`src/rtl/button_conditioner_if.sv`:
```
// Signal bundle between the raw board inputs and the conditioned pulses/level
// that feed the frequency and duty-cycle counters.
interface button_conditioner_if;
  logic btn_up;
  logic btn_down;
  logic sw_opcion;
  logic up_pulse;
  logic down_pulse;
  logic opcion;
  logic mode_change;

  modport master (
    output btn_up, btn_down, sw_opcion,
    input  up_pulse, down_pulse, opcion, mode_change
  );

  modport slave (
    input  btn_up, btn_down, sw_opcion,
    output up_pulse, down_pulse, opcion, mode_change
  );
endinterface

```
`src/rtl/button_conditioner.sv`:
```
// Synchronizes and debounces the up/down buttons and mode switch, then turns
// button presses into single-cycle pulses with hold-to-auto-repeat.
module button_conditioner #(
  parameter int DEB_CYCLES    = 500000,
  parameter int HOLD_CYCLES   = 25000000,
  parameter int REPEAT_CYCLES = 5000000,
  parameter int CNT_W         = 25
) (
  input  logic                clk,
  input  logic                rst,
  button_conditioner_if.slave io
);

  localparam int CH_UP   = 0;
  localparam int CH_DOWN = 1;
  localparam int CH_SW   = 2;

  localparam logic [CNT_W-1:0] DEB_LAST    = CNT_W'(DEB_CYCLES - 1);
  localparam logic [CNT_W-1:0] HOLD_LAST   = CNT_W'(HOLD_CYCLES - 1);
  localparam logic [CNT_W-1:0] REPEAT_LAST = CNT_W'(REPEAT_CYCLES - 1);

  typedef enum logic [1:0] {
    IDLE,
    HOLD,
    REPEAT,
    LOCK
  } state_t;

  logic [2:0] raw;
  logic [2:0] db;
  logic [1:0] pulse;
  logic       opcion_reg;
  logic       mode_change_reg;

  assign raw[CH_UP]   = io.btn_up;
  assign raw[CH_DOWN] = io.btn_down;
  assign raw[CH_SW]   = io.sw_opcion;

  genvar gi;
  generate
    for (gi = 0; gi < 3; gi++) begin : g_chan
      logic             sync1_reg;
      logic             sync2_reg;
      logic             db_reg;
      logic [CNT_W-1:0] cnt_reg;

      // The counter only advances while the synced input disagrees with the
      // accepted level, so any agreeing sample restarts the qualification.
      always_ff @(posedge clk or negedge rst) begin
        if (!rst) begin
          sync1_reg <= 1'b0;
          sync2_reg <= 1'b0;
          db_reg    <= 1'b0;
          cnt_reg   <= '0;
        end else begin
          sync1_reg <= raw[gi];
          sync2_reg <= sync1_reg;
          if (sync2_reg == db_reg) begin
            cnt_reg <= '0;
          end else if (cnt_reg == DEB_LAST) begin
            db_reg  <= sync2_reg;
            cnt_reg <= '0;
          end else begin
            cnt_reg <= cnt_reg + 1'b1;
          end
        end
      end

      assign db[gi] = db_reg;
    end

    for (gi = 0; gi < 2; gi++) begin : g_fsm
      localparam int OTHER = 1 - gi;

      state_t           state_reg;
      state_t           state_next;
      logic [CNT_W-1:0] timer_reg;
      logic [CNT_W-1:0] timer_next;
      logic             pulse_reg;
      logic             pulse_next;

      always_ff @(posedge clk or negedge rst) begin
        if (!rst) begin
          state_reg <= IDLE;
          timer_reg <= '0;
          pulse_reg <= 1'b0;
        end else begin
          state_reg <= state_next;
          timer_reg <= timer_next;
          pulse_reg <= pulse_next;
        end
      end

      // Both buttons held overrides everything: the pair locks and stays
      // silent until this button is let go.
      always_comb begin
        state_next = state_reg;
        timer_next = timer_reg;
        pulse_next = 1'b0;
        if (db[gi] && db[OTHER]) begin
          state_next = LOCK;
          timer_next = '0;
        end else begin
          case (state_reg)
            IDLE: begin
              if (db[gi]) begin
                state_next = HOLD;
                timer_next = '0;
                pulse_next = 1'b1;
              end
            end
            HOLD: begin
              if (!db[gi]) begin
                state_next = IDLE;
                timer_next = '0;
              end else if (timer_reg == HOLD_LAST) begin
                state_next = REPEAT;
                timer_next = '0;
                pulse_next = 1'b1;
              end else begin
                timer_next = timer_reg + 1'b1;
              end
            end
            REPEAT: begin
              if (!db[gi]) begin
                state_next = IDLE;
                timer_next = '0;
              end else if (timer_reg == REPEAT_LAST) begin
                timer_next = '0;
                pulse_next = 1'b1;
              end else begin
                timer_next = timer_reg + 1'b1;
              end
            end
            LOCK: begin
              if (!db[gi]) begin
                state_next = IDLE;
                timer_next = '0;
              end
            end
            default: begin
              state_next = IDLE;
              timer_next = '0;
            end
          endcase
        end
      end

      assign pulse[gi] = pulse_reg;
    end
  endgenerate

  always_ff @(posedge clk or negedge rst) begin
    if (!rst) begin
      opcion_reg      <= 1'b0;
      mode_change_reg <= 1'b0;
    end else begin
      opcion_reg      <= db[CH_SW];
      mode_change_reg <= db[CH_SW] ^ opcion_reg;
    end
  end

  assign io.up_pulse    = pulse[CH_UP];
  assign io.down_pulse  = pulse[CH_DOWN];
  assign io.opcion      = opcion_reg;
  assign io.mode_change = mode_change_reg;

endmodule

```
`src/flat_wrapper.sv`:
```
// flat-port wrapper written by rule: the top's interface ports become plain ports
module button_conditioner_flat 
#(
  parameter int DEB_CYCLES    = 500000,
  parameter int HOLD_CYCLES   = 25000000,
  parameter int REPEAT_CYCLES = 5000000,
  parameter int CNT_W         = 25
)
  (clk, rst, io_btn_up, io_btn_down, io_sw_opcion, io_up_pulse, io_down_pulse, io_opcion, io_mode_change);
  button_conditioner_if io_i ();
  input  logic clk;
  input  logic rst;
  input wire logic [$bits(io_i.btn_up)-1:0] io_btn_up;
  input wire logic [$bits(io_i.btn_down)-1:0] io_btn_down;
  input wire logic [$bits(io_i.sw_opcion)-1:0] io_sw_opcion;
  output wire logic [$bits(io_i.up_pulse)-1:0] io_up_pulse;
  output wire logic [$bits(io_i.down_pulse)-1:0] io_down_pulse;
  output wire logic [$bits(io_i.opcion)-1:0] io_opcion;
  output wire logic [$bits(io_i.mode_change)-1:0] io_mode_change;
  assign io_i.btn_up = io_btn_up;
  assign io_i.btn_down = io_btn_down;
  assign io_i.sw_opcion = io_sw_opcion;
  assign io_up_pulse = io_i.up_pulse;
  assign io_down_pulse = io_i.down_pulse;
  assign io_opcion = io_i.opcion;
  assign io_mode_change = io_i.mode_change;
  button_conditioner #(.DEB_CYCLES(DEB_CYCLES), .HOLD_CYCLES(HOLD_CYCLES), .REPEAT_CYCLES(REPEAT_CYCLES), .CNT_W(CNT_W)) u_core (.clk(clk), .rst(rst), .io(io_i));
endmodule
```
`config.mk`:
```
export PLATFORM = ihp-sg13g2
export DESIGN_NAME = button_conditioner_flat
export DESIGN_NICKNAME = d
export VERILOG_FILES = /design/src/rtl/button_conditioner_if.sv /design/src/rtl/button_conditioner.sv /design/src/flat_wrapper.sv
export SDC_FILE = /design/constraint.sdc
export NUM_CORES = 1
export LEC_CHECK = 0
export ABC_AREA = 1
export ABC_CLOCK_PERIOD_IN_PS = 4600
export BUFFER_PORTS_ARGS = -buffer_cell sg13g2_buf_2
export CORE_ASPECT_RATIO = 0.75
export CORE_MARGIN = 20
export CORE_UTILIZATION = 50
export DETAILED_ROUTE_END_ITERATION = 16
export PLACE_DENSITY = 0.68
export SLEW_MARGIN = 0
export SYNTH_ARGS = -nofsm -noshare
export SYNTH_HDL_FRONTEND = slang
export SYNTH_SLANG_ARGS = --single-unit
```
`constraint.sdc`:
```
create_clock -name clk -period 4.6 [get_ports clk]
set_input_delay 0.23 -clock clk [delete_from_list [all_inputs] [get_ports clk]]
set_output_delay 0.23 -clock clk [all_outputs]
set_load 0.01 [all_outputs]
```
-- Word level (Yosys, flattened, before mapping)
Cells that the tools add are included.
- register bits after elaboration: 142
- bits of input ports: 5
- output and inout port bits: 4
- logic and storage cells: 113
- add/subtract/negate cells: 5
- eq/ne operators: 24
- mux-type cells: 48
- bitwise logic cells: 4
- reductions and logical operators: 12
- operator list (operator ; number):
    25-bit 2-to-1 mux ; 20
    25-bit case mux with 4 select lines ; 2
    25-bit by 1-bit adder with 25-bit output (second input constant) ; 5
    25-bit by 19-bit equality test with 1-bit output (second input constant) ; 3
    25-bit by 23-bit equality test with 1-bit output (second input constant) ; 2
    25-bit equality test (second input constant) ; 2
    2-bit 2-to-1 mux ; 10
    1-bit 2-to-1 mux ; 12
    3-bit inequality test (second input constant) ; 4
    2-bit case mux with 3 select lines ; 2
    2-bit AND reduction ; 5
    2-bit equality test (second input constant) ; 4
    4-bit inequality test (second input constant) ; 2
    3-bit by 1-bit inequality test with 1-bit output (second input constant) ; 2
    1-bit case mux with 3 select lines ; 2
    3-bit AND reduction ; 2
    2-bit by 1-bit equality test with 1-bit output (second input constant) ; 2
    2-bit zero test ; 2
    2-bit OR reduction ; 2
    1-bit equality test ; 3
    1-bit NOT ; 3
    1-bit logical AND ; 1
    1-bit XOR ; 1

-- Depth between registers and ports, before layout
Gate-level depths: netlist of the first run.
- depth after elaboration: 5
- depth in mapped cells: 16
- depth with buffers taken out: 16

-- Least setup slack after synthesis of the first run
No wires, ideal clock.
- path type: register to register
- start: register u_core.g_chan[2].cnt_reg[0]
- end: register u_core.g_chan[2].cnt_reg[24]
- setup time: 0.119 ns
- arrival: 1.649 ns
- required time: 4.481 ns
- slack: 2.832 ns
- stages on the path, launching flop included: 12
- buffers on the path: 0
- period minus slack after synthesis: 1.768 ns
- cells stage by stage: dfrbpq_1 > nand3_1 > nor3_2 > nand4_1 > nor3_2 > nand4_1 > nor3_2 > nand4_1 > nor3_2 > nand3_1 > nand2b_1 > nor2b_2
- word-level cells in the longest chain between the ends: 3
- ends and longest elaborated chain (element ; RTL line ; text):
    from (decl) ; button_conditioner.sv:45 ; logic [CNT_W-1:0] cnt_reg;
    from (signal assigned) ; button_conditioner.sv:64 ; cnt_reg <= cnt_reg + 1'b1;
    25-bit by 1-bit adder with 25-bit output or 25-bit by 19-bit equality test with 1-bit output (tied branches) ; button_conditioner.sv:64, button_conditioner.sv:60 ;
    25-bit 2-to-1 mux * ; button_conditioner.sv:60 ; end else if (cnt_reg == DEB_LAST) begin
    25-bit 2-to-1 mux * ; button_conditioner.sv:58 ; if (sync2_reg == db_reg) begin
Mark *: on every way between the ends. The rest lies on a longest branch, timed or not.
A chain may end at the register's enable or synchronous reset.

-- Final worst setup path of the first run
Same ends and word-level chain as after synthesis.

==> reports/metrics.yaml, run 1 <==
run_status:
  status: "finished, violations left"
  violations: "max-fanout violations"
synth:
  yosysSeqAreaShare_pct: 55.56
  syn_area_sq_mm: 0.01252
  ys_ff_latch: 142
  synth_cells: 819
  synth_fp_nets: 824
  yosysTopAreaCell: "dfrbpq_1"
  ys.warnings.count: 1
  syn_area_per_cell_sq_um: 15.29
  yosysTopAreaCellShare_pct: 55.56
  synthTopCellsByArea: "dfrbpq_1 56%, nor2_1 7.5%, nor3_1 7.0%, inv_1 6.2%, nand2_1 4.8%"
  ys_types: 27
worst_setup_path:
  crit_path_top_delay_cell: "nor3_2"
  slowest_delay_ns: 0.24
  r2r_slack_ns: 2.38
  reg2reg_from: "u_core.g_chan[2].cnt_reg[0]$_DFF_PN0_"
  path_cells: "nand3_1 -> nor3_2 -> nand4_1 -> nor3_2 -> nand4_1 -> nor3_2 -> nand4_1 -> nor3_2 -> nand3_1 -> nand2b_1 -> nor2b_2"
  path_class: "flip-flop to flip-flop"
  worst_ep_arrival_time_ns: 2.47
  r2r-end: "u_core.g_chan[2].cnt_reg[24]$_DFF_PN0_"
  crit_fanout: 5
  cp_data_required_time_ns: 4.84
  start_kind: "flip-flop"
  crit_top_cell: "nor3_2"
  worstSetupEndpointType: "flip-flop"
  ff2ff_path_depth: 11
timing:
  setup_violations: 0
  worst_slew_pin_slew_ns: 0.4176
  finalMaxSlewViolations: 0
  final-hold-violation-count: 0
  fin_tns_setup_ns: 0
  fin_crit_sh_pct: 48.33
  period_minus_slack_ns: 2.223
  drv_fanout: 1
  finClkSkew_ns: 0.006666
  fin_ws_ns: 2.377
  rsz0062_at_grt: "false"
  max_clock_freq_mhz: 449.8
  relSlewSlack_pct: 83.35
clocking:
  tritoncts: "done"
  cts_resized: 0
  clk_latency_ns: 0.37
  cts_buffers: 49
  cts_buffer_depth: 3
  cts.htree.levels: 5
  clock-sinks: 142
  clk_pin_slew_ns: 0.02
  cts_root_buf: "buf_8"
layout:
  final_common_cell: "inv_1"
  multiInputGateArea_sq_mm: 0.004705
  n_antenna_cell: 0
  layout_common_cells: "156 x inv_1, 142 x dfrbpq_1, 129 x nor2_1"
  synthToLayoutAreaGrowth_pct: 14.75
  largest_register_ffs: 75
  fill_cells: 1244
  drive_gt1_share_pct: 9.639
  register_area_sq_mm: 0.006956
  nets: 906
  fin_util_pct: 59.54
route:
  wl_per_cell_um: 21.29
  antenna_left: 0
  vias_per_cell: 6.148
  firstDrtPassIters: 4
  routed_wirelength_um: 19440
  vias: 5613
  drtIter0Drc: 203
  drc: 0
grt:
  track_usage_pct: 6.830
  grt_max_degree: 17
  grt_pass1_vias: 5690
  grt-ovfl-total: 0
  grt_first_pass_wirelength_um: 32540
  antenna_found_initial: 0
pwr:
  peakVddDrop_mv: 2.684
  leakagePower_nw: 692.9
  power_density_mw_per_mm2: 222.9
placement:
  place_ws_ns: 2.470
  numPortBuffers: 8
  gp_congestion: 0.4648
  dpl.hpwl_um: 13840
floorplan:
  die_w_um: 222.7
  pin_count: 9
  tap_cells: 0
  fp.dieH_um: 177.0
  initial_core_util_pct: 51.89
  fp.coreArea_sq_mm: 0.02413
  rows: 35
  dieArea_sq_mm: 0.03943
worst_hold_path:
  worstHoldPathType: "primary input to asynchronous set/reset pin"
flow_run:
  cap_violations: 0
==> cell usage after synthesis (all sizes together) <==
library cell,instances
nor4,22
nand2,86
nand3,25
nor2,131
a21oi,49
and2,2
and3,7
nand4,19
xnor2,4
xor2,4
nor2b,17
buf,11
dfrbpq,142
nand3b,2
inv,143
a221oi,2
mux2,2
nand2b,7
o21ai,31
a21o,1
nor3,112
==> metal layers <==
layer   routed length (um)  GRT usage (%)  share of wire [%]
Metal2               10150          16.38                 52
Metal3                8881          11.43                 46
Metal4                 352              0                1.8
Metal5                  51              0               0.26
==> power by group <==
group / switching (mW) / internal [mW]
sequential: 0.00332 / 1.68
combinational: 0.0258 / 0.00866
clock: 0.447 / 1.04
total: 0.476 / 2.73
==> worst max-delay path by stage <==
stage | startpoint | end | slack [ns]
after floorplan | u_core.g_chan[2].cnt_reg[0]$_DFF_PN0_ | u_core.g_chan[2].cnt_reg[24]$_DFF_PN0_ | 2.83
after detailed placement | u_core.g_chan[2].cnt_reg[0]$_DFF_PN0_ | u_core.g_chan[2].cnt_reg[24]$_DFF_PN0_ | 2.47
after global placement | u_core.g_fsm[1].timer_reg[1]$_DFFE_PN0P_ | u_core.g_fsm[1].timer_reg[23]$_DFFE_PN0P_ | 2.62
after global routing | u_core.g_chan[2].cnt_reg[0]$_DFF_PN0_ | u_core.g_chan[2].cnt_reg[24]$_DFF_PN0_ | 2.12
final | u_core.g_chan[2].cnt_reg[0]$_DFF_PN0_ | u_core.g_chan[2].cnt_reg[24]$_DFF_PN0_ | 2.38
after CTS | u_core.g_chan[2].cnt_reg[0]$_DFF_PN0_ | u_core.g_chan[2].cnt_reg[24]$_DFF_PN0_ | 2.40
==> worst max-delay path: cells and delay by family (launching register included) <==
family / cells / cell delay [ns]
DFF: 1 / 0.21
and+or+nand+nor: 11 / 1.89
==> cell type report <==
type | instances | share of cell area [%]
multi-input cells | 523 | 32.74
repair buffers | 42 | 2.412
clock buffers | 49 | 10.47
inverters | 143 | 5.430
clock inverters | 14 | 0.5304
flip-flops and latches | 142 | 48.42
==> through the flow <==
step | power (mW) | hold slack (ns) | cell area (sq um) | instances
after floorplan | 1.705 | 0.1836 | 12520 | 819
after global placement | 1.727 | 0.1840 | 12740 | 847
after detailed placement | 1.729 | 0.1856 | 12740 | 847
after CTS | 3.222 | 0.08786 | 14370 | 913
after global routing | 3.287 | 0.08251 | 14370 | 913
final | 3.203 | 0.09707 | 14370 | 913
==> kinds of logic (layout without fill, tap and decap cells) <==
group | count (synthesis) | after routing | share of synthesized area (%)
XOR/XNOR | 8 | 8 | 0.9274
AND/OR/NAND/NOR | 430 | 430 | 30.23
AO/OA/AOI/OAI | 83 | 83 | 6.130
multiplexers | 2 | 2 | 0.2898
buffers and inverters | 154 | 248 | 6.869
flip-flops | 142 | 142 | 55.56
==> timing repair <==
action                                 in CTS  in global routing
setup buffers                               0                  0
endpoints found under the hold margin       3                  0
hold buffers                                3                  0
Power figures use the tool's default switching activity.
==> inputs of run 2 (changes only) <==
Settings changed: ABC_CLOCK_PERIOD_IN_PS 4600 to 2100.
Clock period 4.6 ns to 2.1 ns, I/O delays scaled along.
==> run 2 against run 1 <==
Effect of this change: the run still ends with max-fanout violations unresolved; cell count grew 6.0%; critical endpoint unchanged; clock skew shrank 0.00072 ns; first-iteration DRC count grew 44%.
==> reports/metrics.yaml, run 2 (same netlist as run 1, synthesis figures left out) <==
grt:
  antenna_found_initial: 0
  grt_pass1_vias: 5825
  grt-ovfl-total: 0
  grt_first_pass_wirelength_um: 33160
  grt_max_degree: 17
  track_usage_pct: 6.877
clocking:
  clock-sinks: 142
  tritoncts: "done"
  cts_root_buf: "buf_8"
  clk_pin_slew_ns: 0.03
  cts_buffers: 49
  cts.htree.levels: 5
  clk_latency_ns: 0.36
  cts_buffer_depth: 3
timing:
  rsz0062_at_grt: "true"
  final-hold-violation-count: 0
  finalMaxSlewViolations: 0
  fin_ws_ns: 0.04331
  max_clock_freq_mhz: 486.2
  relSlewSlack_pct: 83.28
  worst_slew_pin_slew_ns: 0.4192
  fin_tns_setup_ns: 0
  drv_fanout: 1
  period_minus_slack_ns: 2.057
  setup_violations: 0
  finClkSkew_ns: 0.005942
  fin_crit_sh_pct: 97.94
  holdWs_ns: 0.2029
floorplan:
  fp.dieH_um: 177.0
  dieArea_sq_mm: 0.03943
  fp.coreArea_sq_mm: 0.02413
  pin_count: 9
  initial_core_util_pct: 51.89
  rows: 35
  die_w_um: 222.7
  tap_cells: 0
pwr:
  leakagePower_nw: 673.7
  power_density_mw_per_mm2: 474.2
  peakVddDrop_mv: 5.704
worst_setup_path:
  path_class: "flip-flop to flip-flop"
  reg2reg_from: "u_core.g_chan[2].cnt_reg[0]$_DFF_PN0_"
  start_kind: "flip-flop"
  crit_fanout: 5
  critical_path.endpoint: "u_core.g_chan[2].cnt_reg[24]$_DFF_PN0_"
  cp_data_required_time_ns: 2.34
  ff2ff_path_depth: 11
  r2r-end: "u_core.g_chan[2].cnt_reg[24]$_DFF_PN0_"
  worstSetupEndpointType: "flip-flop"
  r2r_slack_ns: 0.04
  worst_ep_arrival_time_ns: 2.30
  crit_path_start: "u_core.g_chan[2].cnt_reg[0]$_DFF_PN0_"
layout:
  register_area_sq_mm: 0.006964
  nets: 961
  drive_gt1_share_pct: 10.95
  n_antenna_cell: 0
  layout_common_cells: "154 x inv_1, 138 x dfrbpq_1, 128 x nor2_1"
  multiInputGateArea_sq_mm: 0.004734
  fill_cells: 1211
  largest_register_ffs: 75
  synthToLayoutAreaGrowth_pct: 18.45
  final_area_sq_mm: 0.01483
  final_common_cell: "inv_1"
placement:
  place_ws_ns: 0.05019
  dpl.hpwl_um: 14380
  numPortBuffers: 8
  gp_congestion: 0.4631
  postPlaceCellArea_sq_mm: 0.01280
route:
  drc: 0
  metal3_wirelength_um: 9177
  routed-wl-metal4_um: 629
  routed_wirelength_um: 20550
  vias: 5863
  drtIter0Drc: 292
  firstDrtPassIters: 4
  wl_metal2_um: 10730
  wl_per_cell_um: 21.23
  antenna_left: 0
  vias_per_cell: 6.057
worst_hold_path:
  worstHoldPathType: "flip-flop to flip-flop"
  hp-start: "u_core.g_chan[0].sync1_reg$_DFF_PN0_"
flow_run:
  cap_violations: 0
run_status:
  violations: "max-fanout violations"
  status: "finished, violations left"
-- run 2: power breakdown --
part | switching, mW | internal [mW]
Sequential | 0.00631 | 3.68
Clock | 0.992 | 2.28
Combinational | 0.0587 | 0.0216
Total | 1.06 | 5.98
-- run 2: worst min-delay path by stage --
stage,endpoint,slack [ns],cells after the start
global placement,u_core.g_chan[1].sync2_reg$_DFF_PN0_,0.18,0
floorplan,u_core.g_chan[0].sync1_reg$_DFF_PN0_,0.14,0
finish,u_core.g_chan[0].sync2_reg$_DFF_PN0_,0.20,0
CTS,u_core.g_chan[0].sync1_reg$_DFF_PN0_,0.19,2
global route,u_core.g_chan[0].sync1_reg$_DFF_PN0_,0.19,2
detailed placement,u_core.g_chan[0].sync2_reg$_DFF_PN0_,0.19,0
-- run 2: worst max-delay path, stage by stage, from the launching register on --
cell and delay [ns]:
dfrbpq_2 0.18, nand3_1 0.13, nor3_2 0.15, nand4_1 0.23, nor3_2 0.17, nand4_1 0.22, nor3_2 0.14, nand4_1 0.22
nor3_2 0.22, nand3_1 0.12, nand2b_1 0.06, nor2b_2 0.10
-- run 2: layout make-up --
type,count,share of cell area (%)
Clock buffer,49,10.14
Inverter,143,5.285
Sequential cell,142,46.95
Clock inverter,14,0.5138
Timing Repair Buffer,97,5.187
Multi-Input combinational cell,523,31.92
-- run 2: timing repair --
| item | CTS | global route |
|---|---|---|
| hold buffers | 4 | 0 |
| endpoints found under the setup margin | 0 | 22 |
| setup buffers | 0 | 46 |
| endpoints found under the hold margin | 7 | 0 |
| gates resized for setup | 0 | 13 |
-- run 2: per-layer routing --
layer | global-route usage (%) | vias up | share of wire (%)
Metal1 | - | 3074 | -
Metal2 | 16.40 | 2673 | 52
Metal3 | 11.54 | 114 | 45
Metal4 | 0.05601 | 2 | 3.1
Metal5 | 0 | - | 0.049
-- run 2: per-stage QoR --
step | util, % | power (mW) | cells
3_5_place_dp | 53.04 | 3.788 | 855
6_report | 61.46 | 7.032 | 968
2_1_floorplan | - | 3.734 | 819
4_1_cts | 59.86 | 7.055 | 922
5_1_grt | 61.46 | 7.203 | 968
3_3_place_gp | 53.04 | 3.784 | 855
==> inputs of run 3 (changes only) <==
Settings changed: ABC_CLOCK_PERIOD_IN_PS 2100 to 2500.
Clock period 2.1 ns to 2.5 ns, I/O delays scaled along.
==> run 3 against run 2 <==
Effect of this change: the run still ends with max-fanout violations unresolved; core utilization is 1.8 points lower; register-to-register slack gained 0.28 ns; clock-buffer cell count unchanged; first-iteration DRC count decreased by 34%; largest power group unchanged.
==> reports/metrics.yaml, run 3 (same netlist as run 1, synthesis figures left out) <==
layout:
  layout_common_cells: "156 x inv_1, 142 x dfrbpq_1, 129 x nor2_1"
  largest_register_ffs: 75
  drive_gt1_share_pct: 9.706
  synthToLayoutAreaGrowth_pct: 15.07
  nets: 910
  final_area_sq_mm: 0.01441
  n_antenna_cell: 0
  final_common_cell: "inv_1"
pwr:
  leakagePower_nw: 689.8
  power_density_mw_per_mm2: 408.7
  peakVddDrop_mv: 4.664
route:
  wl_per_cell_um: 21.06
  antenna_left: 0
  firstDrtPassIters: 4
  drc: 0
  vias: 5546
  vias_per_cell: 6.048
  routed_wirelength_um: 19310
  drtIter0Drc: 192
timing:
  max_clock_freq_mhz: 458.8
  final-hold-violation-count: 0
  setup_violations: 0
  fin_crit_sh_pct: 87.18
  period_minus_slack_ns: 2.179
  drv_fanout: 1
  fin_tns_setup_ns: 0
  relSlewSlack_pct: 83.69
  finalMaxSlewViolations: 0
  finClkSkew_ns: 0.006644
  fin_ws_ns: 0.3206
  rsz0062_at_grt: "false"
  worst_slew_pin_slew_ns: 0.4091
floorplan:
  die_w_um: 222.7
  rows: 35
  fp.coreArea_sq_mm: 0.02413
  dieArea_sq_mm: 0.03943
  pin_count: 9
  fp.dieH_um: 177.0
  tap_cells: 0
  initial_core_util_pct: 51.89
placement:
  postPlaceCellArea_sq_mm: 0.01276
  dpl.hpwl_um: 14240
  numPortBuffers: 8
  gp_congestion: 0.4667
  place_ws_ns: 0.3505
run_status:
  status: "finished, violations left"
  violations: "max-fanout violations"
worst_setup_path:
  path_class: "flip-flop to flip-flop"
  cp_data_required_time_ns: 2.74
  critPathBufInv: 0
  slowest_delay_ns: 0.26
  path_delay_family: "simple AND/OR/NAND/NOR gates"
  crit_fanout: 5
  worstSetupEndpointType: "flip-flop"
  start_kind: "flip-flop"
  crit_top_cell: "nor3_2"
  path_cells: "nand3_1 -> nor3_2 -> nand4_1 -> nor3_2 -> nand4_1 -> nor3_2 -> nand4_1 -> nor3_2 -> nand3_1 -> nand2b_1 -> nor2b_1"
  worst_ep_arrival_time_ns: 2.42
  crit_path_top_delay_cell: "nand4_1"
grt:
  track_usage_pct: 6.850
  grt_max_degree: 17
  antenna_found_initial: 0
  grt_pass1_vias: 5795
  grt_first_pass_wirelength_um: 33020
  grt-ovfl-total: 0
clocking:
  tritoncts: "done"
  clk_latency_ns: 0.37
  clock-sinks: 142
  cts_buffers: 49
  cts_resized: 0
  cts.htree.levels: 5
  clk_pin_slew_ns: 0.03
  cts_root_buf: "buf_8"
  cts_buffer_depth: 3
flow_run:
  cap_violations: 0
worst_hold_path:
  worstHoldPathType: "flip-flop to flip-flop"
-- run 3: changes by cell type in the layout (fill, tap and decap cells not counted), sizes merged --
cell  change
buf      -51
-- run 3: area by class of cell --
| class | count | area (sq um) |
|---|---|---|
| Sequential cell | 142 | 6956 |
| Fill cell | 1260 | 9723 |
| Multi-Input combinational cell | 523 | 4705 |
| Clock buffer | 49 | 1504 |
| Clock inverter | 14 | 76.20 |
| Inverter | 143 | 780.2 |
| Timing Repair Buffer | 46 | 386.5 |
-- run 3: final timing paths --
check	startpoint	endpoint	slack (ns)	depth (start not counted)
worst min-delay path	u_core.g_chan[1].sync1_reg$_DFF_PN0_	u_core.g_chan[1].sync2_reg$_DFF_PN0_	0.19	0
worst max-delay path	u_core.g_chan[1].cnt_reg[0]$_DFF_PN0_	u_core.g_chan[1].cnt_reg[24]$_DFF_PN0_	0.32	11
min in group asynchronous	rst	u_core.g_chan[2].cnt_reg[21]$_DFF_PN0_	0.34	2
worst min register to register	u_core.g_chan[1].sync1_reg$_DFF_PN0_	u_core.g_chan[1].sync2_reg$_DFF_PN0_	0.19	0
worst max register to register	u_core.g_chan[1].cnt_reg[0]$_DFF_PN0_	u_core.g_chan[1].cnt_reg[24]$_DFF_PN0_	0.32	11
max in group asynchronous	rst	u_core.g_chan[0].sync1_reg$_DFF_PN0_	1.41	5
-- run 3: timing repair --
item                      4_1_cts  5_1_grt
hold buffers                    4        0
hold endpoints to repair        4        0
setup buffers                   0        0
-- run 3: metal layers --
layer,vias to the layer above,part of all wire [%],routed length [um],GRT usage [%]
Metal3,95,46,8918,11.54
Metal4,0,2.1,404,0
Metal2,2479,52,9991,16.33
Metal1,2972,-,-,-
Metal5,-,0,0,0
-- run 3: worst reg2reg max path, delay by kind of cell (launching register included) --
kind	cells	stage delay, ns
simple gates	11	1.84
flops	1	0.21
-- run 3: metrics by stage --
| stage | hold slack [ns] | utilization, % | total power [mW] | std cells |
|---|---|---|---|---|
| CTS | 0.1960 | 59.71 | 5.916 | 917 |
| floorplan | 0.1572 | - | 3.137 | 819 |
| global route | 0.2007 | 59.71 | 6.038 | 917 |
| global placement | 0.1878 | 52.89 | 3.179 | 850 |
| finish | 0.1949 | 59.71 | 5.889 | 917 |
| detailed placement | 0.1861 | 52.89 | 3.182 | 850 |
-- run 3: where the power goes --
group | internal [mW] | switching, mW | total, mW
clock | 1.91 | 0.818 | 2.73
sequential | 3.09 | 0.00594 | 3.09
combinational | 0.0176 | 0.0474 | 0.0651
